The PDK used here is ASAP7 with modified .lib files: the timing, capacitance and power values were changed, while the .lef, .gds and wire RC files are unchanged. All results below are for the modified .lib, and differ from what the original PDK gives.

**src/rtl/commit_unit_if.sv**
```systemverilog
`default_nettype none
// ============================================================================
// Module      : commit_unit_if
// Description : Bundles the ROB head fields, the register-file write port, the
//               store-buffer release handshake and the flush/trap outputs of
//               the commit unit into a single interface.
//               modport master : the commit unit (drives the commit outputs)
//               modport slave  : the ROB / pipeline side (drives the head fields)
//               Optional macro COMMIT_PERF_EN adds the retired_count and
//               flush_count performance counters.
// Revision    : 1.0 - initial release
// ============================================================================
interface commit_unit_if #(
  parameter int ROB_IDX_W = 4
) ();

  // ROB head status and fields
  logic                 empty;
  logic                 head_ready;
  logic                 ROB_head_store;
  logic [1:0]           head_itype;
  logic [4:0]           head_rd;
  logic [31:0]          head_value;
  logic [31:0]          head_pc;
  logic [31:0]          head_target;
  logic                 head_branch_result;
  logic                 head_exception;
  logic [7:0]           head_mcause;
  logic [ROB_IDX_W-1:0] head_rob;

  // Commit results
  logic                 rd_en;
  logic                 rf_we;
  logic [4:0]           rf_waddr;
  logic [31:0]          rf_wdata;
  logic [ROB_IDX_W-1:0] rf_wrob;

  // Store-buffer release handshake
  logic                 st_req;
  logic                 st_ack;
  logic                 st_err;

  // Exception / redirect
  logic                 illegal_access_e;
  logic                 flush;
  logic [31:0]          redirect_pc;
  logic [31:0]          trap_mepc;
  logic [7:0]           trap_mcause;

`ifdef COMMIT_PERF_EN
  logic [63:0]          retired_count;
  logic [31:0]          flush_count;
`endif

  modport master (
    input  empty, head_ready, ROB_head_store, head_itype, head_rd, head_value,
           head_pc, head_target, head_branch_result, head_exception,
           head_mcause, head_rob, st_ack, st_err,
    output rd_en, rf_we, rf_waddr, rf_wdata, rf_wrob, st_req,
           illegal_access_e, flush, redirect_pc, trap_mepc, trap_mcause
`ifdef COMMIT_PERF_EN
    , output retired_count, flush_count
`endif
  );

  modport slave (
    output empty, head_ready, ROB_head_store, head_itype, head_rd, head_value,
           head_pc, head_target, head_branch_result, head_exception,
           head_mcause, head_rob, st_ack, st_err,
    input  rd_en, rf_we, rf_waddr, rf_wdata, rf_wrob, st_req,
           illegal_access_e, flush, redirect_pc, trap_mepc, trap_mcause
`ifdef COMMIT_PERF_EN
    , input retired_count, flush_count
`endif
  );

endinterface
`default_nettype wire

```
**src/rtl/commit_unit.sv**
```systemverilog
`default_nettype none
// ============================================================================
// Module      : commit_unit
// Description : In-order commit stage. Retires at most one ROB head entry per
//               cycle: writes the architectural register file, releases
//               stores through the store-buffer handshake, squashes the
//               pipeline on branch mispredicts and takes traps on exceptions.
// Ports       : clk    - clock, all state changes on the rising edge
//               reset  - asynchronous active-high reset
//               bus    - commit_unit_if.master (ROB head in, commit results,
//                        store handshake, flush/redirect and trap values out)
// Parameters  : TRAP_VECTOR - fetch redirect target when a trap is taken
//               ROB_IDX_W   - ROB index width (must match the interface)
// Options     : COMMIT_PERF_EN - adds retired_count / flush_count counters
// Revision    : 1.0 - initial release
// ============================================================================
module commit_unit #(
  parameter logic [31:0] TRAP_VECTOR = 32'h0000_0100,
  parameter int          ROB_IDX_W   = 4
) (
  input  wire logic      clk,
  input  wire logic      reset,
  commit_unit_if.master  bus
);

  typedef enum logic [1:0] {
    IDLE    = 2'd0,
    ST_WAIT = 2'd1,
    FLUSH   = 2'd2,
    TRAP    = 2'd3
  } state_t;

  state_t               r_state;
  logic                 r_flush;
  logic [31:0]          r_redirect_pc;
  logic [31:0]          r_trap_mepc;
  logic [7:0]           r_trap_mcause;

  logic                 w_head_valid;
  logic                 w_take_trap;
  logic                 w_take_store;
  logic                 w_retire_idle;
  logic                 w_mispredict;
  logic                 w_rf_we;
  logic                 w_st_req;
  logic                 w_illegal;
  logic                 w_rd_en;
  logic [ROB_IDX_W-1:0] w_head_rob;

  assign w_head_rob = bus.head_rob;

  // Decode of the head entry. Exceptions win over the store flag and the
  // itype decode, so an excepting entry never writes rf nor requests a store.
  always_comb begin
    w_head_valid  = !bus.empty && bus.head_ready;
    w_take_trap   = (r_state == IDLE) && w_head_valid && bus.head_exception;
    w_take_store  = (r_state == IDLE) && w_head_valid && !bus.head_exception
                    && bus.ROB_head_store;
    w_retire_idle = (r_state == IDLE) && w_head_valid && !bus.head_exception
                    && !bus.ROB_head_store;
    w_mispredict  = w_retire_idle && (bus.head_itype == 2'b00)
                    && bus.head_branch_result;
    // Writes to x0 are dropped but the entry still retires.
    w_rf_we       = w_retire_idle && bus.head_itype[1] && (bus.head_rd != 5'd0);
    // st_req follows the state so an asynchronous reset removes it at once.
    w_st_req      = (r_state == ST_WAIT);
    w_illegal     = (r_state == ST_WAIT) && bus.st_ack && bus.st_err;
    w_rd_en       = w_take_trap || w_retire_idle
                    || ((r_state == ST_WAIT) && bus.st_ack && !bus.st_err);
  end

  always_ff @(posedge clk or posedge reset) begin
    if (reset) begin
      r_state       <= IDLE;
      r_flush       <= 1'b0;
      r_redirect_pc <= 32'd0;
      r_trap_mepc   <= 32'd0;
      r_trap_mcause <= 8'd0;
    end else begin
      case (r_state)
        IDLE: begin
          r_flush <= 1'b0;
          if (w_take_trap) begin
            r_state       <= TRAP;
            r_flush       <= 1'b1;
            r_redirect_pc <= TRAP_VECTOR;
            r_trap_mepc   <= bus.head_pc;
            r_trap_mcause <= bus.head_mcause;
          end else if (w_take_store) begin
            r_state <= ST_WAIT;
          end else if (w_mispredict) begin
            r_state       <= FLUSH;
            r_flush       <= 1'b1;
            r_redirect_pc <= bus.head_target;
          end
        end
        // On an error ack the head stays in the ROB; it comes back from IDLE
        // as an exception once the ROB has marked it.
        ST_WAIT: begin
          if (bus.st_ack) begin
            r_state <= IDLE;
          end
        end
        FLUSH, TRAP: begin
          r_flush <= 1'b0;
          r_state <= IDLE;
        end
        default: begin
          r_flush <= 1'b0;
          r_state <= IDLE;
        end
      endcase
    end
  end

  assign bus.rd_en            = w_rd_en;
  assign bus.rf_we            = w_rf_we;
  assign bus.rf_waddr         = bus.head_rd;
  assign bus.rf_wdata         = bus.head_value;
  assign bus.rf_wrob          = w_head_rob;
  assign bus.st_req           = w_st_req;
  assign bus.illegal_access_e = w_illegal;
  assign bus.flush            = r_flush;
  assign bus.redirect_pc      = r_redirect_pc;
  assign bus.trap_mepc        = r_trap_mepc;
  assign bus.trap_mcause      = r_trap_mcause;

`ifdef COMMIT_PERF_EN
  logic [63:0] r_retired_count;
  logic [31:0] r_flush_count;

  // Both counters wrap naturally at their width.
  always_ff @(posedge clk or posedge reset) begin
    if (reset) begin
      r_retired_count <= 64'd0;
      r_flush_count   <= 32'd0;
    end else begin
      if (w_rd_en) begin
        r_retired_count <= r_retired_count + 64'd1;
      end
      if (r_flush) begin
        r_flush_count <= r_flush_count + 32'd1;
      end
    end
  end

  assign bus.retired_count = r_retired_count;
  assign bus.flush_count   = r_flush_count;
`endif

endmodule
`default_nettype wire

```
**src/flat_wrapper.sv**
```systemverilog
// flat-port wrapper written by rule: the top's interface ports become plain ports
module commit_unit_flat 
#(
  parameter logic [31:0] TRAP_VECTOR = 32'h0000_0100,
  parameter int          ROB_IDX_W   = 4
)
  (clk, reset, bus_empty, bus_head_ready, bus_ROB_head_store, bus_head_itype, bus_head_rd, bus_head_value, bus_head_pc, bus_head_target, bus_head_branch_result, bus_head_exception, bus_head_mcause, bus_head_rob, bus_st_ack, bus_st_err, bus_rd_en, bus_rf_we, bus_rf_waddr, bus_rf_wdata, bus_rf_wrob, bus_st_req, bus_illegal_access_e, bus_flush, bus_redirect_pc, bus_trap_mepc, bus_trap_mcause);
  commit_unit_if #(.ROB_IDX_W(ROB_IDX_W)) bus_i ();
  input  wire logic clk;
  input  wire logic reset;
  input wire logic [$bits(bus_i.empty)-1:0] bus_empty;
  input wire logic [$bits(bus_i.head_ready)-1:0] bus_head_ready;
  input wire logic [$bits(bus_i.ROB_head_store)-1:0] bus_ROB_head_store;
  input wire logic [$bits(bus_i.head_itype)-1:0] bus_head_itype;
  input wire logic [$bits(bus_i.head_rd)-1:0] bus_head_rd;
  input wire logic [$bits(bus_i.head_value)-1:0] bus_head_value;
  input wire logic [$bits(bus_i.head_pc)-1:0] bus_head_pc;
  input wire logic [$bits(bus_i.head_target)-1:0] bus_head_target;
  input wire logic [$bits(bus_i.head_branch_result)-1:0] bus_head_branch_result;
  input wire logic [$bits(bus_i.head_exception)-1:0] bus_head_exception;
  input wire logic [$bits(bus_i.head_mcause)-1:0] bus_head_mcause;
  input wire logic [$bits(bus_i.head_rob)-1:0] bus_head_rob;
  input wire logic [$bits(bus_i.st_ack)-1:0] bus_st_ack;
  input wire logic [$bits(bus_i.st_err)-1:0] bus_st_err;
  output wire logic [$bits(bus_i.rd_en)-1:0] bus_rd_en;
  output wire logic [$bits(bus_i.rf_we)-1:0] bus_rf_we;
  output wire logic [$bits(bus_i.rf_waddr)-1:0] bus_rf_waddr;
  output wire logic [$bits(bus_i.rf_wdata)-1:0] bus_rf_wdata;
  output wire logic [$bits(bus_i.rf_wrob)-1:0] bus_rf_wrob;
  output wire logic [$bits(bus_i.st_req)-1:0] bus_st_req;
  output wire logic [$bits(bus_i.illegal_access_e)-1:0] bus_illegal_access_e;
  output wire logic [$bits(bus_i.flush)-1:0] bus_flush;
  output wire logic [$bits(bus_i.redirect_pc)-1:0] bus_redirect_pc;
  output wire logic [$bits(bus_i.trap_mepc)-1:0] bus_trap_mepc;
  output wire logic [$bits(bus_i.trap_mcause)-1:0] bus_trap_mcause;
  assign bus_i.empty = bus_empty;
  assign bus_i.head_ready = bus_head_ready;
  assign bus_i.ROB_head_store = bus_ROB_head_store;
  assign bus_i.head_itype = bus_head_itype;
  assign bus_i.head_rd = bus_head_rd;
  assign bus_i.head_value = bus_head_value;
  assign bus_i.head_pc = bus_head_pc;
  assign bus_i.head_target = bus_head_target;
  assign bus_i.head_branch_result = bus_head_branch_result;
  assign bus_i.head_exception = bus_head_exception;
  assign bus_i.head_mcause = bus_head_mcause;
  assign bus_i.head_rob = bus_head_rob;
  assign bus_i.st_ack = bus_st_ack;
  assign bus_i.st_err = bus_st_err;
  assign bus_rd_en = bus_i.rd_en;
  assign bus_rf_we = bus_i.rf_we;
  assign bus_rf_waddr = bus_i.rf_waddr;
  assign bus_rf_wdata = bus_i.rf_wdata;
  assign bus_rf_wrob = bus_i.rf_wrob;
  assign bus_st_req = bus_i.st_req;
  assign bus_illegal_access_e = bus_i.illegal_access_e;
  assign bus_flush = bus_i.flush;
  assign bus_redirect_pc = bus_i.redirect_pc;
  assign bus_trap_mepc = bus_i.trap_mepc;
  assign bus_trap_mcause = bus_i.trap_mcause;
  commit_unit #(.TRAP_VECTOR(TRAP_VECTOR), .ROB_IDX_W(ROB_IDX_W)) u_core (.clk(clk), .reset(reset), .bus(bus_i));
endmodule
```
**config.mk**
```make
export PLATFORM = asap7
export DESIGN_NAME = commit_unit_flat
export DESIGN_NICKNAME = d
export VERILOG_FILES = /design/src/rtl/commit_unit_if.sv /design/src/rtl/commit_unit.sv /design/src/flat_wrapper.sv
export SDC_FILE = /design/constraint.sdc
export NUM_CORES = 1
export LEC_CHECK = 0
export BUFFER_PORTS_ARGS = -buffer_cell BUFx4_ASAP7_75t_R
export CORE_MARGIN = 1
export CORE_UTILIZATION = 49
export CORNER = WC
export CTS_CLUSTER_DIAMETER = 8
export DETAILED_ROUTE_END_ITERATION = 12
export GPL_ROUTABILITY_DRIVEN = 0
export GPL_TIMING_DRIVEN = 1
export PLACE_DENSITY_LB_ADDON = 0.25
export SYNTH_ARGS = -nofsm -noshare
export SYNTH_HDL_FRONTEND = slang
export SYNTH_SLANG_ARGS = --single-unit
export WC_NLDM_LIB_FILES = /design/modified/asap7sc7p5t_AO_RVT_SS_nldm_211120.lib /design/modified/asap7sc7p5t_INVBUF_RVT_SS_nldm_220122.lib /design/modified/asap7sc7p5t_OA_RVT_SS_nldm_211120.lib /design/modified/asap7sc7p5t_SIMPLE_RVT_SS_nldm_211120.lib /design/modified/asap7sc7p5t_SEQ_RVT_SS_nldm_220123.lib
```
**constraint.sdc**
```tcl
# times in ps, capacitances in fF
create_clock -name clk -period 760 [get_ports clk]
set_clock_uncertainty 5 [all_clocks]
set_input_delay 152 -clock clk [delete_from_list [all_inputs] [get_ports clk]]
set_output_delay 152 -clock clk [all_outputs]
set_load 10 [all_outputs]
```
**asap7_excerpts/config.mk**
```make
# Excerpt of asap7/config.mk
# A value set with ?= is a default, which the design's own settings replace.
export DONT_USE_CELLS          = *x1p*_ASAP7* *xp*_ASAP7*
export DONT_USE_CELLS          += SDF* ICG*
export PLACE_DENSITY ?= 0.60
export MIN_ROUTING_LAYER       ?= M2
export MIN_CLK_ROUTING_LAYER   ?= M4
export MAX_ROUTING_LAYER       ?= M7
```
**asap7_excerpts/tech.lef**
```lef
# Excerpt of asap7/lef/asap7_tech_1x_201209.lef
LAYER M1
  TYPE ROUTING ;
  DIRECTION VERTICAL ;
  PITCH 0.036 ;
  WIDTH 0.018 ;
END M1
LAYER M2
  TYPE ROUTING ;
  DIRECTION HORIZONTAL ;
  WIDTH 0.018 ;
  PITCH 0.045 0.036 ;
END M2
LAYER M3
  TYPE ROUTING ;
  DIRECTION VERTICAL ;
  PITCH 0.036 ;
  WIDTH 0.018 ;
END M3
LAYER M4
  TYPE ROUTING ;
  DIRECTION HORIZONTAL ;
  PITCH 0.048 ;
  WIDTH 0.024 ;
END M4
LAYER M5
  TYPE ROUTING ;
  DIRECTION VERTICAL ;
  PITCH 0.048 ;
  WIDTH 0.024 ;
END M5
LAYER M6
  TYPE ROUTING ;
  DIRECTION HORIZONTAL ;
  PITCH 0.064 ;
  WIDTH 0.032 ;
END M6
LAYER M7
  TYPE ROUTING ;
  DIRECTION VERTICAL ;
  PITCH 0.064 ;
  WIDTH 0.032 ;
  TYPE ROUTING ;
  DIRECTION VERTICAL ;
END M7
# Excerpt of asap7/lef/asap7sc7p5t_28_R_1x_220121a.lef
SITE asap7sc7p5t
  CLASS CORE ;
  SIZE 0.054 BY 0.270 ;
END asap7sc7p5t
```
**asap7_excerpts/setRC.tcl**
```tcl
# Excerpt of asap7/setRC.tcl
# kohm/um and fF/um, for estimates until the routed wires are extracted.
set_layer_rc -layer M2 -resistance 4.62311E-02 -capacitance 1.84542E-01
set_layer_rc -layer M3 -resistance 3.63251E-02 -capacitance 1.53955E-01
set_layer_rc -layer M4 -resistance 2.03083E-02 -capacitance 1.89434E-01
set_layer_rc -layer M5 -resistance 1.93005E-02 -capacitance 1.71593E-01
set_layer_rc -layer M6 -resistance 1.18619E-02 -capacitance 1.76146E-01
set_layer_rc -layer M7 -resistance 1.25311E-02 -capacitance 1.47030E-01
set_wire_rc -signal -resistance 3.23151E-02 -capacitance 1.73323E-01
set_wire_rc -clock -resistance 5.13971E-02 -capacitance 1.44549E-01
```
**asap7_excerpts/modified/cells.lib**
```liberty
/* modified .lib (not the original values) */
/* An excerpt, not the whole library; the values are the modified ones that the flow read. Cells:
   for some kinds of gate, the type with the most total area after synthesis of run 1. Some cells of
   the worst setup path after synthesis of run 1 are included. Delay tables are given for some arcs
   of that path, cut to the rows and columns near its slews and loads. The other tables are samples,
   cut to their first index points. Units and nominal conditions, the same in each file, are given
   once. Everything else is left out. */
/* /design/modified/asap7sc7p5t_AO_RVT_SS_nldm_211120.lib (modified) */
library (asap7sc7p5t_AO_RVT_SS_nldm_211120) {
  delay_model : table_lookup;
  capacitive_load_unit (1,ff);
  leakage_power_unit : "1pW";
  time_unit : "1ps";
  voltage_unit : "1V";
  input_threshold_pct_fall : 50;
  input_threshold_pct_rise : 50;
  nom_voltage : 0.63;
  output_threshold_pct_fall : 50;
  output_threshold_pct_rise : 50;
  slew_lower_threshold_pct_fall : 10;
  slew_lower_threshold_pct_rise : 10;
  slew_upper_threshold_pct_fall : 90;
  slew_upper_threshold_pct_rise : 90;
  lu_table_template (delay_template_7x7_x1) {
    variable_1 : input_net_transition;
    variable_2 : total_output_net_capacitance;
  }
  cell (AO21x1_ASAP7_75t_R) {
    area : 0.08748;
    leakage_power () {
      value : 3334.74;
    }
    pin (Y) {
      direction : output;
      function : "(A1 * A2) + (B)";
      timing () {
        related_pin : "A1";
        timing_sense : positive_unate;
        timing_type : combinational;
        cell_rise (delay_template_7x7_x1) {
          index_1 ("5, 10, 20");
          index_2 ("0.72, 1.44");
          values ( \
            "25.7569, 31.2378", \
            "27.075, 32.5591", \
            "29.6243, 35.0726" \
          );
        }
      }
    }
    pin (A1) {
      direction : input;
      capacitance : 0.473346;
      rise_capacitance : 0.473346;
      fall_capacitance : 0.466495;
    }
    pin (A2) {
      direction : input;
      capacitance : 0.485992;
      rise_capacitance : 0.485773;
      fall_capacitance : 0.485992;
    }
    pin (B) {
      direction : input;
      capacitance : 0.48681;
      rise_capacitance : 0.483314;
      fall_capacitance : 0.48681;
    }
  }
}
/* /design/modified/asap7sc7p5t_INVBUF_RVT_SS_nldm_220122.lib (modified) */
library (asap7sc7p5t_INVBUF_RVT_SS_nldm_211120) {
  lu_table_template (delay_template_7x7_x1) {
    variable_1 : input_net_transition;
    variable_2 : total_output_net_capacitance;
  }
  power_lut_template (power_template_7x7_x1) {
    variable_1 : input_transition_time;
    variable_2 : total_output_net_capacitance;
  }
  cell (BUFx2_ASAP7_75t_R) {
    area : 0.0729;
    leakage_power () {
      value : 3055.16;
    }
    pin (Y) {
      direction : output;
      function : "A";
      timing () {
        related_pin : "A";
        timing_sense : positive_unate;
        timing_type : combinational;
        cell_fall (delay_template_7x7_x1) {
          index_1 ("20, 40");
          index_2 ("5.76, 11.52");
          values ( \
            "45.5072, 60.0092", \
            "52.5143, 66.8659" \
          );
        }
      }
      internal_power () {
        related_pin : "A";
        rise_power (power_template_7x7_x1) {
          index_1 ("5, 10, 20");
          index_2 ("1.44, 2.88, 5.76");
          values ( \
            "0.132826, 0.138876, 0.14361", \
            "0.13099, 0.136837, 0.141622", \
            "0.12695, 0.131904, 0.136956" \
          );
        }
      }
    }
    pin (A) {
      direction : input;
      capacitance : 0.612865;
      rise_capacitance : 0.612865;
      fall_capacitance : 0.612714;
    }
  }
  cell (BUFx4f_ASAP7_75t_R) {
    area : 0.11664;
    pin (Y) {
      direction : output;
      function : "A";
      timing () {
        related_pin : "A";
        timing_sense : positive_unate;
        timing_type : combinational;
        cell_fall (delay_template_7x7_x1) {
          index_1 ("40, 80, 160");
          index_2 ("5.76, 11.52");
          values ( \
            "42.9951, 50.8029", \
            "53.7715, 61.8424", \
            "67.9813, 76.5821" \
          );
        }
      }
    }
    pin (A) {
      direction : input;
      capacitance : 1.14782;
      rise_capacitance : 1.14782;
      fall_capacitance : 1.14686;
    }
  }
  cell (INVx1_ASAP7_75t_R) {
    area : 0.04374;
    leakage_power () {
      value : 834.446;
    }
    pin (Y) {
      direction : output;
      function : "!A";
      timing () {
        related_pin : "A";
        timing_sense : negative_unate;
        timing_type : combinational;
        cell_rise (delay_template_7x7_x1) {
          index_1 ("5, 10");
          index_2 ("0.72, 1.44, 2.88");
          values ( \
            "8.74371, 12.8685, 21.0133", \
            "10.3008, 14.4541, 22.6082" \
          );
        }
      }
    }
    pin (A) {
      direction : input;
      capacitance : 0.590341;
      rise_capacitance : 0.590341;
      fall_capacitance : 0.589674;
    }
  }
}
/* /design/modified/asap7sc7p5t_OA_RVT_SS_nldm_211120.lib (modified) */
library (asap7sc7p5t_OA_RVT_SS_nldm_211120) {
  lu_table_template (delay_template_7x7_x1) {
    variable_1 : input_net_transition;
    variable_2 : total_output_net_capacitance;
  }
  power_lut_template (power_template_7x7_x1) {
    variable_1 : input_transition_time;
    variable_2 : total_output_net_capacitance;
  }
  cell (OA21x2_ASAP7_75t_R) {
    area : 0.10206;
    leakage_power () {
      value : 6538.68;
    }
    pin (Y) {
      direction : output;
      function : "(A1 * B) + (A2 * B)";
      timing () {
        related_pin : "A1";
        timing_sense : positive_unate;
        timing_type : combinational;
        cell_rise (delay_template_7x7_x1) {
          index_1 ("5, 10, 20");
          index_2 ("1.44, 2.88");
          values ( \
            "51.0334, 60.8392", \
            "53.621, 63.4402", \
            "59.4554, 69.2278" \
          );
        }
      }
      internal_power () {
        related_pin : "B";
        when : "(!A1 * A2)";
        rise_power (power_template_7x7_x1) {
          index_1 ("5, 10, 20");
          index_2 ("1.44, 2.88, 5.76");
          values ( \
            "0.1115, 0.116398, 0.120961", \
            "0.10994, 0.114665, 0.119307", \
            "0.107305, 0.111584, 0.11622" \
          );
        }
      }
    }
    pin (A1) {
      direction : input;
      capacitance : 0.538655;
      rise_capacitance : 0.533748;
      fall_capacitance : 0.538655;
    }
    pin (A2) {
      direction : input;
      capacitance : 0.57007;
      rise_capacitance : 0.57007;
      fall_capacitance : 0.569252;
    }
    pin (B) {
      direction : input;
      capacitance : 0.558188;
      rise_capacitance : 0.558188;
      fall_capacitance : 0.551824;
    }
  }
}
/* /design/modified/asap7sc7p5t_SIMPLE_RVT_SS_nldm_211120.lib (modified) */
library (asap7sc7p5t_SIMPLE_RVT_SS_nldm_211120) {
  lu_table_template (delay_template_7x7_x1) {
    variable_1 : input_net_transition;
    variable_2 : total_output_net_capacitance;
  }
  cell (AND5x1_ASAP7_75t_R) {
    area : 0.11664;
    leakage_power () {
      value : 2924.31;
    }
    pin (Y) {
      direction : output;
      function : "(A * B * C * D * E)";
      timing () {
        related_pin : "A";
        timing_sense : positive_unate;
        timing_type : combinational;
        cell_rise (delay_template_7x7_x1) {
          index_1 ("5, 10");
          index_2 ("5.76, 11.52");
          values ( \
            "107.862, 156.221", \
            "109.148, 157.53" \
          );
        }
      }
    }
    pin (A) {
      direction : input;
      capacitance : 0.40887;
      rise_capacitance : 0.407385;
      fall_capacitance : 0.40887;
    }
    pin (B) {
      direction : input;
      capacitance : 0.368123;
      rise_capacitance : 0.368123;
      fall_capacitance : 0.360083;
    }
    pin (C) {
      direction : input;
      capacitance : 0.366998;
      rise_capacitance : 0.366998;
      fall_capacitance : 0.357523;
    }
    pin (D) {
      direction : input;
      capacitance : 0.366753;
      rise_capacitance : 0.366753;
      fall_capacitance : 0.357805;
    }
    pin (E) {
      direction : input;
      capacitance : 0.39907;
      rise_capacitance : 0.39907;
      fall_capacitance : 0.388172;
    }
  }
  cell (NAND2x1_ASAP7_75t_R) {
    area : 0.08748;
    leakage_power () {
      value : 2121.39;
    }
    pin (Y) {
      direction : output;
      function : "(!A) + (!B)";
      timing () {
        related_pin : "B";
        timing_sense : negative_unate;
        timing_type : combinational;
        cell_fall (delay_template_7x7_x1) {
          index_1 ("80, 160");
          index_2 ("0.72, 1.44");
          values ( \
            "30.0017, 39.1936", \
            "37.736, 50.5823" \
          );
        }
      }
    }
    pin (A) {
      direction : input;
      capacitance : 0.804662;
      rise_capacitance : 0.804662;
      fall_capacitance : 0.776405;
    }
    pin (B) {
      direction : input;
      capacitance : 0.804266;
      rise_capacitance : 0.804186;
      fall_capacitance : 0.804266;
    }
  }
  cell (NAND3x1_ASAP7_75t_R) {
    area : 0.16038;
    pin (Y) {
      direction : output;
      function : "(!A) + (!B) + (!C)";
      timing () {
        related_pin : "B";
        timing_sense : negative_unate;
        timing_type : combinational;
        cell_rise (delay_template_7x7_x1) {
          index_1 ("10, 20, 40");
          index_2 ("2.88, 5.76, 11.52");
          values ( \
            "44.8892, 69.6401, 119.023", \
            "49.5904, 74.4243, 123.629", \
            "59.1527, 84.0512, 133.238" \
          );
        }
      }
    }
    pin (A) {
      direction : input;
      capacitance : 1.04861;
      rise_capacitance : 1.04765;
      fall_capacitance : 1.04861;
    }
    pin (B) {
      direction : input;
      capacitance : 1.01887;
      rise_capacitance : 1.01887;
      fall_capacitance : 0.980716;
    }
    pin (C) {
      direction : input;
      capacitance : 0.973774;
      rise_capacitance : 0.973774;
      fall_capacitance : 0.928151;
    }
  }
  cell (NOR2x1_ASAP7_75t_R) {
    area : 0.08748;
    leakage_power () {
      value : 2921.46;
    }
    pin (Y) {
      direction : output;
      function : "(!A * !B)";
      timing () {
        related_pin : "A";
        timing_sense : negative_unate;
        timing_type : combinational;
        cell_rise (delay_template_7x7_x1) {
          index_1 ("5, 10");
          index_2 ("0.72, 1.44, 2.88");
          values ( \
            "19.1042, 25.4749, 38.0771", \
            "21.3402, 27.7581, 40.4121" \
          );
        }
      }
    }
    pin (A) {
      direction : input;
      capacitance : 0.883793;
      rise_capacitance : 0.858306;
      fall_capacitance : 0.883793;
    }
    pin (B) {
      direction : input;
      capacitance : 0.898315;
      rise_capacitance : 0.898315;
      fall_capacitance : 0.896695;
    }
  }
  cell (OR4x1_ASAP7_75t_R) {
    area : 0.10206;
    pin (Y) {
      direction : output;
      function : "(A) + (B) + (C) + (D)";
      timing () {
        related_pin : "D";
        timing_sense : positive_unate;
        timing_type : combinational;
        cell_fall (delay_template_7x7_x1) {
          index_1 ("20, 40, 80");
          index_2 ("2.88, 5.76");
          values ( \
            "93.6251, 114.191", \
            "97.5443, 118.109", \
            "104.432, 125.116" \
          );
        }
      }
    }
    pin (A) {
      direction : input;
      capacitance : 0.614927;
      rise_capacitance : 0.614927;
      fall_capacitance : 0.611799;
    }
    pin (B) {
      direction : input;
      capacitance : 0.565967;
      rise_capacitance : 0.558864;
      fall_capacitance : 0.565967;
    }
    pin (C) {
      direction : input;
      capacitance : 0.561497;
      rise_capacitance : 0.552721;
      fall_capacitance : 0.561497;
    }
    pin (D) {
      direction : input;
      capacitance : 0.58269;
      rise_capacitance : 0.571973;
      fall_capacitance : 0.58269;
    }
  }
  cell (OR5x1_ASAP7_75t_R) {
    area : 0.11664;
    leakage_power () {
      value : 2060.18;
    }
    pin (Y) {
      direction : output;
      function : "(A) + (B) + (C) + (D) + (E)";
    }
    pin (A) {
      direction : input;
      capacitance : 0.536194;
      rise_capacitance : 0.536194;
      fall_capacitance : 0.533883;
    }
    pin (B) {
      direction : input;
      capacitance : 0.48256;
      rise_capacitance : 0.475638;
      fall_capacitance : 0.48256;
    }
    pin (C) {
      direction : input;
      capacitance : 0.480845;
      rise_capacitance : 0.471834;
      fall_capacitance : 0.480845;
    }
    pin (D) {
      direction : input;
      capacitance : 0.482266;
      rise_capacitance : 0.471652;
      fall_capacitance : 0.482266;
    }
    pin (E) {
      direction : input;
      capacitance : 0.523554;
      rise_capacitance : 0.511842;
      fall_capacitance : 0.523554;
    }
  }
  cell (TIEHIx1_ASAP7_75t_R) {
    area : 0.04374;
    leakage_power () {
      value : 2.52788;
    }
    pin (H) {
      direction : output;
      function : "1";
    }
  }
}
/* /design/modified/asap7sc7p5t_SEQ_RVT_SS_nldm_220123.lib (modified) */
library (asap7sc7p5t_SEQ_RVT_SS_nldm_220123) {
  lu_table_template (delay_template_7x7) {
    variable_1 : input_net_transition;
    variable_2 : total_output_net_capacitance;
  }
  power_lut_template (passive_power_template_7x1) {
    variable_1 : input_transition_time;
  }
  cell (DFFASRHQNx1_ASAP7_75t_R) {
    area : 0.37908;
    leakage_power () {
      value : 9250.14;
    }
    pin (QN) {
      direction : output;
      function : "IQN";
      timing () {
        related_pin : "CLK";
        timing_sense : non_unate;
        timing_type : rising_edge;
        cell_rise (delay_template_7x7) {
          index_1 ("5, 10, 20");
          index_2 ("1.44, 2.88");
          values ( \
            "119.465, 138.745", \
            "122.12, 141.394", \
            "127.448, 146.725" \
          );
        }
      }
    }
    pin (CLK) {
      direction : input;
      capacitance : 0.407943;
      rise_capacitance : 0.407943;
      fall_capacitance : 0.407392;
      internal_power () {
        when : "(!D * !RESETN * !SETN * !QN)";
        rise_power (passive_power_template_7x1) {
          index_1 ("5, 10");
          values ( \
            "0.203777, 0.202268" \
          );
        }
      }
    }
    pin (D) {
      direction : input;
      capacitance : 0.496142;
      rise_capacitance : 0.496142;
      fall_capacitance : 0.490391;
    }
    pin (RESETN) {
      direction : input;
      capacitance : 0.661783;
      rise_capacitance : 0.661783;
      fall_capacitance : 0.659002;
    }
    pin (SETN) {
      direction : input;
      capacitance : 0.964825;
      rise_capacitance : 0.964825;
      fall_capacitance : 0.964346;
    }
    ff (IQN,IQNN) {
      clear : "!SETN";
      clocked_on : "CLK";
      next_state : "!D";
      preset : "!RESETN";
    }
  }
}
```
# results with the modified .lib
* Cells and area after synthesis of run 1, for the excerpt's cell types
Instances and area:
- DFFASRHQNx1 | count 75, area of all instances 28.431 um2
- OA21x2 | count 41, area of all instances 4.184 um2
- BUFx2 | count 53, area of all instances 3.864 um2
- INVx1 | count 82, area of all instances 3.587 um2
- NAND2x1 | count 41, area of all instances 3.587 um2
- AO21x1 | count 32, area of all instances 2.799 um2
- BUFx4f | count 3, area of all instances 0.350 um2
- OR5x1 | count 2, area of all instances 0.233 um2
- OR4x1 | count 2, area of all instances 0.204 um2
- NOR2x1 | count 2, area of all instances 0.175 um2
- NAND3x1 | count 1, area of all instances 0.160 um2
- AND5x1 | count 1, area of all instances 0.117 um2
- TIEHIx1 | count 1, area of all instances 0.044 um2
- other types (9) | count 45, area of all instances 5.016 um2
- total | count 381, area of all instances 52.750 um2

* Cell delays on the worst setup path before layout of run 1
No wires, ideal clock.
Launch: path kind flip-flop to output port, clock arrival at the launching flip-flop 0.0 ps
Arc by arc:
- DFFASRHQNx1 | timing arc CLK to QN, edges rise to rise, input slew 0.0 ps, load capacitance 2.70 fF, cell delay 133.6 ps, arrival at the output 133.6 ps
- NAND2x1 | timing arc B to Y, edges rise to fall, input slew 85.2 ps, load capacitance 1.11 fF, cell delay 35.6 ps, arrival at the output 169.2 ps
- OR4x1 | timing arc D to Y, edges fall to fall, input slew 41.5 ps, load capacitance 4.51 fF, cell delay 109.4 ps, arrival at the output 278.6 ps
- BUFx4f | timing arc A to Y, edges fall to fall, input slew 73.1 ps, load capacitance 5.99 fF, cell delay 52.2 ps, arrival at the output 330.9 ps
- BUFx2 | timing arc A to Y, edges fall to fall, input slew 24.4 ps, load capacitance 6.10 fF, cell delay 47.9 ps, arrival at the output 378.8 ps
- NAND3x1 | timing arc B to Y, edges fall to rise, input slew 37.2 ps, load capacitance 10.00 fF, cell delay 118.9 ps, arrival at the output 497.7 ps
End of the path: arrival 497.7 ps, data required time 603.0 ps, setup slack 105.3 ps

# results with the modified .lib
==> results.sh, run 1 <==
export IMPL_yosysSeqAreaShare_pct=53.9
export IMPL_worst_path_dominant_cell_family="simple AND/OR/NAND/NOR gates"
export IMPL_layout_nets=703
export IMPL_maxSlewViolCount=0
export IMPL_hold_class="input pin to flip-flop"
export IMPL_cp_depth=4
export IMPL_cts_tree="built"
export IMPL_synth_area_leader_cell="DFFASRHQNx1"
export IMPL_syn_inst=381
export IMPL_area_growth_pct=37.3
export IMPL_yosysMostFrequentCell="INVx1"
export IMPL_dp_hpwl_um=907
export IMPL_cts_setup_buffers=0
export IMPL_cts_root_buf="BUFx2"
export IMPL_route_m4_wl_um=191
export IMPL_cts_hold_buf=0
export IMPL_cts_sinks=75
export IMPL_wl_m2_um=372
export IMPL_async_flop_share_pct=100
export IMPL_max_freq_mhz=1430
export IMPL_worst_path_max_fanout=5
export IMPL_start_util_pct=49.8
export IMPL_insertion_delay_ps=97
export IMPL_ir_worst_vdd_v=0.00169
export IMPL_rsz0062_at_grt="no"
export IMPL_syn_area_um2=52.8
export IMPL_clk_pin_slew_ps=50
export IMPL_avgRoutedWirePerCell_um=1.78
export IMPL_numCtsBuffers=9
export IMPL_min_delay_path_depth=3
export IMPL_route_m3_wl_um=500
export IMPL_critPathMaxStageDelay_ps=165
export IMPL_ys_top_cells_by_area="DFFASRHQNx1 (54%), OA21x2 (7.9%), BUFx2 (7.3%)"
export IMPL_grt_pass1_vias=3874
export IMPL_hold_viol=0
export IMPL_final_util_pct=68.4
export IMPL_leakage_nw=1620
export IMPL_ant_nets=0
export IMPL_crit_arrival_ps=542
export IMPL_vias=3998
export IMPL_syn_area_per_cell_um2=0.138
export IMPL_total_power_mw=0.264
export IMPL_period_share_pct=92.0
export IMPL_grt_pass1_wl_um=1840
export IMPL_htree_levels=3
export IMPL_core_area_um2=106
export IMPL_clockBufferDepth=2
export IMPL_synth_ff_type="DFFASRHQNx1"
export IMPL_tightest_slew_ps=223
export IMPL_fin_crit_ps=699
export IMPL_status="complete, no violations"
export IMPL_yosysUniqueCellTypes=22
export IMPL_critPathLaunchType="flip-flop"
export IMPL_track_usage_pct=9.40
export IMPL_max_slew_margin_rel_pct=30.2
export IMPL_p_per_area_nw_per_um2=3650
export IMPL_required_ps=603
export IMPL_gr_total_overflow=0
export IMPL_worstPathCellList="NAND2x1, OR4x1, NAND3x1, BUFx4"
export IMPL_synth_top_area_share_pct=53.9
export IMPL_die_w_um=12.4
export IMPL_drive_gt1_share_pct=45.3
export IMPL_drt_total_wl_um=1170
export IMPL_drc=0
export IMPL_rr_worst_depth=5
export IMPL_ios=242
export IMPL_grt_max_degree=53
export IMPL_cts_resized=0
export IMPL_synth_common_cells="INVx1 (82), DFFASRHQNx1 (75), BUFx2 (53), NAND2x1 (41), OA21x2 (41)"
export IMPL_yosys_register_bits=75
export IMPL_crit_slowest_cell="DFFASRHQNx1"
export IMPL_vias_per_cell=6.07
export IMPL_port_buffers=169
export IMPL_maxCapViolCount=0
export IMPL_setup_viol=0
export IMPL_rows=38
export IMPL_critPathKind="flip-flop to primary output"
export IMPL_holdWs_ps=63.4
export IMPL_yosys_warnings=1
export IMPL_worstPathBufferInverterCount=1
export IMPL_end_kind="primary output"
export IMPL_die_h_um=12.4
export IMPL_n_antenna_cell=0
export IMPL_first_iter_violations=141
export IMPL_first_pass_iters=4
export IMPL_die_area_um2=153
export IMPL_finalSetupTns_ps=0
## report_power, final
group / switching, mW / total [mW] / internal (mW) / leakage [nW]
registers: 0.00860 / 0.0949 / 0.0859 / 403
clock network: 0.0286 / 0.0448 / 0.0161 / 26.0
logic: 0.0785 / 0.125 / 0.0450 / 1190
## worst reg2reg max path, stage by stage, from the launching register on
cell	delay (ps)
DFFASRHQNx1	165
NAND2x1	44
OR5x1	120
BUFx2	94
OA211x2	132
AOI21x1	24
## registers in the layout, indices dropped and copies added (netlist names)
register / flops
u_core.r_state: 2
u_core.bus.trap_mcause: 8
u_core.bus.flush: 1
u_core.bus.trap_mepc: 32
u_core.bus.redirect_pc: 32
## placed cells by master, fill, tap and decap left out, types with 2 or more instances in the layout
master,Yosys,final
AO21x1,32,32
BUFx2,53,13
BUFx3,6,2
BUFx4,0,169
BUFx4f,3,3
DFFASRHQNx1,75,75
INVx1,82,83
NAND2x1,41,41
NOR2x1,2,2
OA211x2,32,32
OA21x2,41,41
OR4x1,2,2
OR5x1,2,2
TIEHIx1,1,75
## metal layers
metal	vias to the layer above	track usage, %	share of wire, %
M5	18	5.47	9.0
M7	-	0	0
M6	0	0.499	0.26
M1	1478	-	-
M4	139	6.00	16
M3	306	16.4	43
M2	2057	19.1	32
## kinds of logic after synthesis
kind of cell,share of synthesized area [%]
and+or+nand+nor,9.01
DFF,53.9
AOI/OAI and AO/OA,21.0
buffers and inverters,16.1
other,0.0829
## cell type report
cell class | instances | area [µm²]
fillers | 591 | 33.4
flip-flops and latches | 75 | 28.4
repair buffers | 176 | 17.9
multi-input cells | 160 | 15.8
inverters | 82 | 3.62
tie cells | 75 | 3.28
well taps | 76 | 2.22
clock buffers | 13 | 1.09
clock inverters | 2 | 0.0875
## path summary, 6_finish.rpt
| check | startpoint | to | slack (ps) |
|---|---|---|---|
| worst min-delay path | bus_head_target[8] | u_core.bus.redirect_pc[8] | 63 |
| min in group asynchronous | reset | u_core.bus.trap_mepc[11] | 74 |
| worst max-delay path | u_core.r_state[0] | bus_rd_en | 61 |
| worst min register to register | u_core.bus.flush | u_core.bus.flush | 127 |
| max in group asynchronous | reset | u_core.r_state[0] | 486 |
| worst max register to register | u_core.r_state[0] | u_core.bus.redirect_pc[8] | 137 |
## through the flow
stage	worst slack, ps	cell area (µm²)	instances
finish	60.7	72.4	659
global route	38.6	72.4	659
CTS	59.5	72.4	659
detailed placement	153	71.2	644
global placement	162	71.2	644
floorplan	105	56.0	455
Note: power is estimated with default switching activity, not from simulation.
==> inputs of run 2 (changes only) <==
--- a/config.mk
+++ b/config.mk
@@ -14,6 +14,7 @@
 export GPL_ROUTABILITY_DRIVEN = 0
 export GPL_TIMING_DRIVEN = 1
 export PLACE_DENSITY_LB_ADDON = 0.25
+export RECOVER_POWER = 25
 export SYNTH_ARGS = -nofsm -noshare
 export SYNTH_HDL_FRONTEND = slang
 export SYNTH_SLANG_ARGS = --single-unit
# results with the modified .lib
==> run 2 against run 1 <==
Net effect: die area is the same; critical path depth is the same; sequential power about the same; via count about the same; non-clock buffer count did not move; combinational power about the same; the flow now finishes with violations (slew limit); sequential share of layout area barely moved; flip-flop and latch count did not move; total power about the same; clock power hardly changed.
==> results.sh, run 2 (synthesis results as in run 1) <==
export IMPL_cts_root_buf="BUFx2"
export IMPL_track_usage_pct=9.40
export IMPL_drt_total_wl_um=1170
export IMPL_intPower_mw=0.147
export IMPL_finalSetupTns_ps=0
export IMPL_period_share_pct=92.0
export IMPL_end_kind="primary output"
export IMPL_cts_tree="built"
export IMPL_max_freq_mhz=1430
export IMPL_n_antenna_cell=0
export IMPL_vias=3999
export IMPL_first_pass_iters=4
export IMPL_port_buffers=169
export IMPL_first_iter_violations=134
export IMPL_avgRoutedWirePerCell_um=1.78
export IMPL_clockBufferDepth=2
export IMPL_numCtsBuffers=9
export IMPL_cts_sinks=75
export IMPL_critPathLaunchType="flip-flop"
export IMPL_start_util_pct=49.8
export IMPL_htree_levels=3
export IMPL_ios=242
export IMPL_cts_setup_buffers=0
export IMPL_p_comb_share_pct=47.1
export IMPL_rsz0062_at_grt="no"
export IMPL_p_sw_share_pct=43.7
export IMPL_pre_cts_ws_ps=153
export IMPL_drive_gt1_share_pct=45.1
export IMPL_total_power_mw=0.264
export IMPL_die_area_um2=153
export IMPL_setup_viol=0
export IMPL_fin_crit_ps=699
export IMPL_route_m3_wl_um=501
export IMPL_reg2reg_slack_ps=137
export IMPL_final_common_cell="BUFx4"
export IMPL_critPathMaxStageDelay_ps=165
export IMPL_wl_m2_um=375
export IMPL_route_m4_wl_um=188
export IMPL_p_seq_share_pct=35.9
export IMPL_mostFrequentLayoutCells="BUFx4 (169), INVx1 (84), DFFASRHQNx1 (75), TIEHIx1 (75)"
export IMPL_max_slew_margin_rel_pct=-79.5
export IMPL_grt_max_degree=53
export IMPL_cts_hold_buf=0
export IMPL_tightest_slew_ps=574
export IMPL_die_h_um=12.4
export IMPL_violations="slew limit"
export IMPL_leakage_nw=1620
export IMPL_fillCellCount=591
export IMPL_ant_nets=0
export IMPL_vias_per_cell=6.07
export IMPL_gr_total_overflow=0
export IMPL_hold_viol=0
export IMPL_grt_pass1_wl_um=1840
export IMPL_p_switching_mw=0.116
export IMPL_timing_final_ws_setup_ps=60.7
export IMPL_insertion_delay_ps=97
export IMPL_ir_worst_vdd_v=0.00169
export IMPL_layout_nets=703
export IMPL_drc=0
export IMPL_clockPowerShare_pct=16.9
export IMPL_hold_class="input pin to flip-flop"
export IMPL_cts_resized=0
export IMPL_area_growth_pct=37.2
export IMPL_required_ps=603
export IMPL_critPathKind="flip-flop to primary output"
export IMPL_die_w_um=12.4
export IMPL_worstPathCellList="NAND2x1, OR4x1, NAND3x1, BUFx4"
export IMPL_final_util_pct=68.4
export IMPL_holdWs_ps=63.4
export IMPL_status="finished, violations left"
export IMPL_crit_slowest_cell="DFFASRHQNx1"
export IMPL_rows=38
export IMPL_clk_pin_slew_ps=50
export IMPL_worst_path_max_fanout=5
export IMPL_p_per_area_nw_per_um2=3650
export IMPL_core_area_um2=106
export IMPL_maxCapViolCount=0
export IMPL_dp_hpwl_um=907
export IMPL_grt_pass1_vias=3874
export IMPL_crit_arrival_ps=542
export IMPL_maxSlewViolCount=53
==> run 2: worst paths after layout <==
| check | startpoint | cells past startpoint | end |
|---|---|---|---|
| max | u_core.r_state[0] | 4 | bus_rd_en |
| max reg2reg | u_core.r_state[0] | 5 | u_core.bus.redirect_pc[8] |
| max in group asynchronous | reset | 3 | u_core.r_state[0] |
| min in group asynchronous | reset | 2 | u_core.bus.trap_mepc[21] |
| min reg2reg | u_core.bus.flush | 2 | u_core.bus.flush |
| min | bus_head_target[8] | 3 | u_core.bus.redirect_pc[8] |
==> run 2: layer usage <==
metal  vias up  part of all wire [%]  GRT usage (%)
M1        1478                     -              -
M2        2060                    32           19.1
M3         304                    43           16.4
M4         139                    16           6.00
M5          18                   8.9           5.47
M6           0                  0.26          0.499
M7           -                     0              0
==> run 2: cell type report <==
cell class | count | area, µm² | area share, %
tie | 75 | 3.28 | 4.53
sequential | 75 | 28.4 | 39.3
tap | 76 | 2.22 | 3.06
timing repair buffer | 176 | 17.9 | 24.7
clock buffer | 13 | 1.09 | 1.51
clock inverter | 2 | 0.0875 | 0.121
multi-input combinational | 160 | 15.8 | 21.8
inverter | 82 | 3.59 | 4.95
==> run 2: metrics by stage <==
stage                     cell area (µm²)  cells
after global routing                 72.4    659
after floorplan                      56.0    455
final                                72.4    659
after detailed placement             71.2    644
after CTS                            72.4    659
after global placement               71.2    644
==> run 2: power by group through the flow <==
stage / Sequential (mW) / Clock (mW) / Combinational [mW]
final: 0.0950 / 0.0448 / 0.125
after global routing: 0.0961 / 0.0483 / 0.129
after CTS: 0.0950 / 0.0455 / 0.125
after detailed placement: 0.0971 / 0 / 0.125
after global placement: 0.0970 / 0 / 0.124
after floorplan: 0.0961 / 0 / 0.0991
==> run 2: critical path: cells and delay by family (launching register included) <==
kind / cells / cell delay (ps)
AND/OR/NAND/NOR: 3 / 213
buffers and inverters: 1 / 66
flip-flops: 1 / 165
==> inputs of run 3 (changes only) <==
--- a/config.mk
+++ b/config.mk
@@ -5,9 +5,10 @@
 export SDC_FILE = /design/constraint.sdc
 export NUM_CORES = 1
 export LEC_CHECK = 0
+export ABC_AREA = 1
 export BUFFER_PORTS_ARGS = -buffer_cell BUFx4_ASAP7_75t_R
 export CORE_MARGIN = 1
-export CORE_UTILIZATION = 49
+export CORE_UTILIZATION = 50
 export CORNER = WC
 export CTS_CLUSTER_DIAMETER = 8
 export DETAILED_ROUTE_END_ITERATION = 12
# results with the modified .lib
==> run 3 against run 2 <==
Net effect: the flow still finishes with violations (slew limit); global-route usage is 0.76 points lower; final area is 5.0% higher; count of clock-buffer cells in the layout is 1 higher; fmax decreased by 0.72%; largest power group unchanged.
==> results.sh, run 3 <==
export IMPL_clockBufferDepth=2
export IMPL_instances_no_fill=689
export IMPL_fin_crit_ps=704
export IMPL_maxSlewViolCount=51
export IMPL_end_kind="primary output"
export IMPL_cts_hold_buf=0
export IMPL_yosys_warnings=1
export IMPL_area_growth_pct=35.1
export IMPL_fillCellCount=582
export IMPL_synth_area_leader_cell="DFFASRHQNx1"
export IMPL_synth_ff_type="DFFASRHQNx1"
export IMPL_required_ps=603
export IMPL_first_iter_violations=77
export IMPL_syn_inst=409
export IMPL_cts_setup_buffers=0
export IMPL_worst_path_max_fanout=3
export IMPL_critPathLaunchType="flip-flop"
export IMPL_finalSetupTns_ps=0
export IMPL_hold_class="input pin to flip-flop"
export IMPL_avgRoutedWirePerCell_um=1.60
export IMPL_period_share_pct=92.7
export IMPL_layout_nets=734
export IMPL_port_buffers=169
export IMPL_hp_start="bus_head_pc[6]"
export IMPL_syn_area_per_cell_um2=0.138
export IMPL_start_util_pct=52.1
export IMPL_crit_arrival_ps=547
export IMPL_cp_common_cell="AND2x2"
export IMPL_ir_worst_vdd_v=0.00242
export IMPL_die_w_um=12.6
export IMPL_cts_root_buf="BUFx2"
export IMPL_cts_sinks=75
export IMPL_critPathLaunch="u_core.r_state[1]"
export IMPL_yosysSeqAreaShare_pct=50.5
export IMPL_insertion_delay_ps=100
export IMPL_die_area_um2=159
export IMPL_maxUsedRoutingLayer="M6"
export IMPL_n_antenna_cell=0
export IMPL_first_pass_iters=2
export IMPL_core_area_um2=108
export IMPL_cts_resized=0
export IMPL_async_flop_share_pct=100
export IMPL_r2r_start="u_core.r_state[1]"
export IMPL_ys_top_cells_by_area="DFFASRHQNx1 (51%), NAND2x2 (10%), NAND2x1 (8.6%)"
export IMPL_crit_slowest_cell="DFFASRHQNx1"
export IMPL_holdWs_ps=66.8
export IMPL_die_h_um=12.6
export IMPL_worstPathCellList="NAND2x2, INVx2, NAND3x2, NOR2x2, AND2x2, AND2x2, BUFx4"
export IMPL_grt_pass1_vias=3848
export IMPL_tightest_slew_ps=549
export IMPL_cts_tree="built"
export IMPL_track_usage_pct=8.64
export IMPL_clk_pin_slew_ps=52
export IMPL_wl_m2_um=374
export IMPL_dp_hpwl_um=874
export IMPL_final_common_cell="BUFx4"
export IMPL_max_slew_margin_rel_pct=-71.6
export IMPL_htree_levels=3
export IMPL_synth_top_area_share_pct=50.5
export IMPL_gr_total_overflow=0
export IMPL_route_m3_wl_um=467
export IMPL_syn_area_um2=56.3
export IMPL_leakage_nw=1610
export IMPL_yosysUniqueCellTypes=21
export IMPL_drt_total_wl_um=1100
export IMPL_violations="slew limit"
export IMPL_p_per_area_nw_per_um2=3560
export IMPL_critPathMaxStageDelay_ps=162
export IMPL_drive_gt1_share_pct=38.0
export IMPL_grt_max_degree=82
export IMPL_drc=0
export IMPL_ios=242
export IMPL_maxCapViolCount=0
export IMPL_synth_common_cells="INVx1 (83), DFFASRHQNx1 (75), NAND2x1 (55), BUFx2 (47)"
export IMPL_mostFrequentLayoutCells="BUFx4 (169), INVx1 (83), DFFASRHQNx1 (75), TIEHIx1 (75), NAND2x1 (55)"
export IMPL_status="finished, violations left"
export IMPL_numCtsBuffers=9
export IMPL_hold_viol=0
export IMPL_vias=3880
export IMPL_grt_pass1_wl_um=1790
export IMPL_setup_viol=0
export IMPL_yosysMostFrequentCell="INVx1"
export IMPL_placed_cells=675
export IMPL_vias_per_cell=5.63
export IMPL_rsz0062_at_grt="no"
export IMPL_yosys_register_bits=75
export IMPL_critPathKind="flip-flop to primary output"
export IMPL_rows=38
export IMPL_max_freq_mhz=1420
export IMPL_ant_nets=0
export IMPL_route_m4_wl_um=163
## run 3: cell count changes after synthesis, moves of 3 or more
cell and change:
BUFx4f -3, AO21x1 +9, OA21x2 -41, NAND2x1 +14
BUFx2 -6, NAND2x2 +39, NOR2x1 +39, OA211x2 -32
## run 3: path summary, 6_finish.rpt
check                                             to  slack [ps]  cells after the start
setup / recovery                           bus_rf_we          56                      7
hold / removal               u_core.bus.trap_mepc[6]          67                      2
setup reg to reg           u_core.bus.redirect_pc[4]         158                      8
hold reg to reg            u_core.bus.redirect_pc[8]         114                      1
max in group asynchronous  u_core.bus.trap_mcause[5]         292                      3
min in group asynchronous  u_core.bus.trap_mcause[7]         161                      2
## run 3: cell type report
class / instances / area [µm²] / share of cell area [%]
inverters: 85 / 3.75 / 4.93
flip-flops and latches: 75 / 28.4 / 37.4
clock buffers: 14 / 1.18 / 1.55
tie cells: 75 / 3.28 / 4.32
repair buffers: 173 / 17.6 / 23.2
multi-input cells: 191 / 19.6 / 25.7
well taps: 76 / 2.22 / 2.92
## run 3: cell families after synthesis
kind of cell	synth area share, %
other	0.0778
buffers and inverters	14.6
and+or+nand+nor	27.7
AOI/OAI and AO/OA	7.10
DFF	50.5
## run 3: through the flow
step	setup slack, ps	cell area [µm²]	utilization [%]	power, mW
global placement	159	74.9	69.3	0.226
global route	30.4	76.0	70.4	0.280
detailed placement	151	74.9	69.3	0.228
CTS	49.2	76.0	70.4	0.272
finish	55.6	76.0	70.4	0.270
floorplan	116	59.5	-	0.198
## run 3: where the power goes
group	internal (mW)	switching [mW]
logic	0.0434	0.0859
registers	0.0843	0.00986
clock network	0.0172	0.0281
## run 3: worst max-delay path, delay by kind of cell (launching register included)
| family | cells | cell delay, ps |
|---|---|---|
| simple gates | 5 | 208 |
| flops | 1 | 162 |
| buf+inv | 2 | 76 |
## run 3: per-layer routing
metal,track usage [%],vias up
M1,-,1468
M2,18.0,1944
M3,14.7,303
M4,5.18,139
M5,5.17,26
M6,0.468,0
M7,0,-
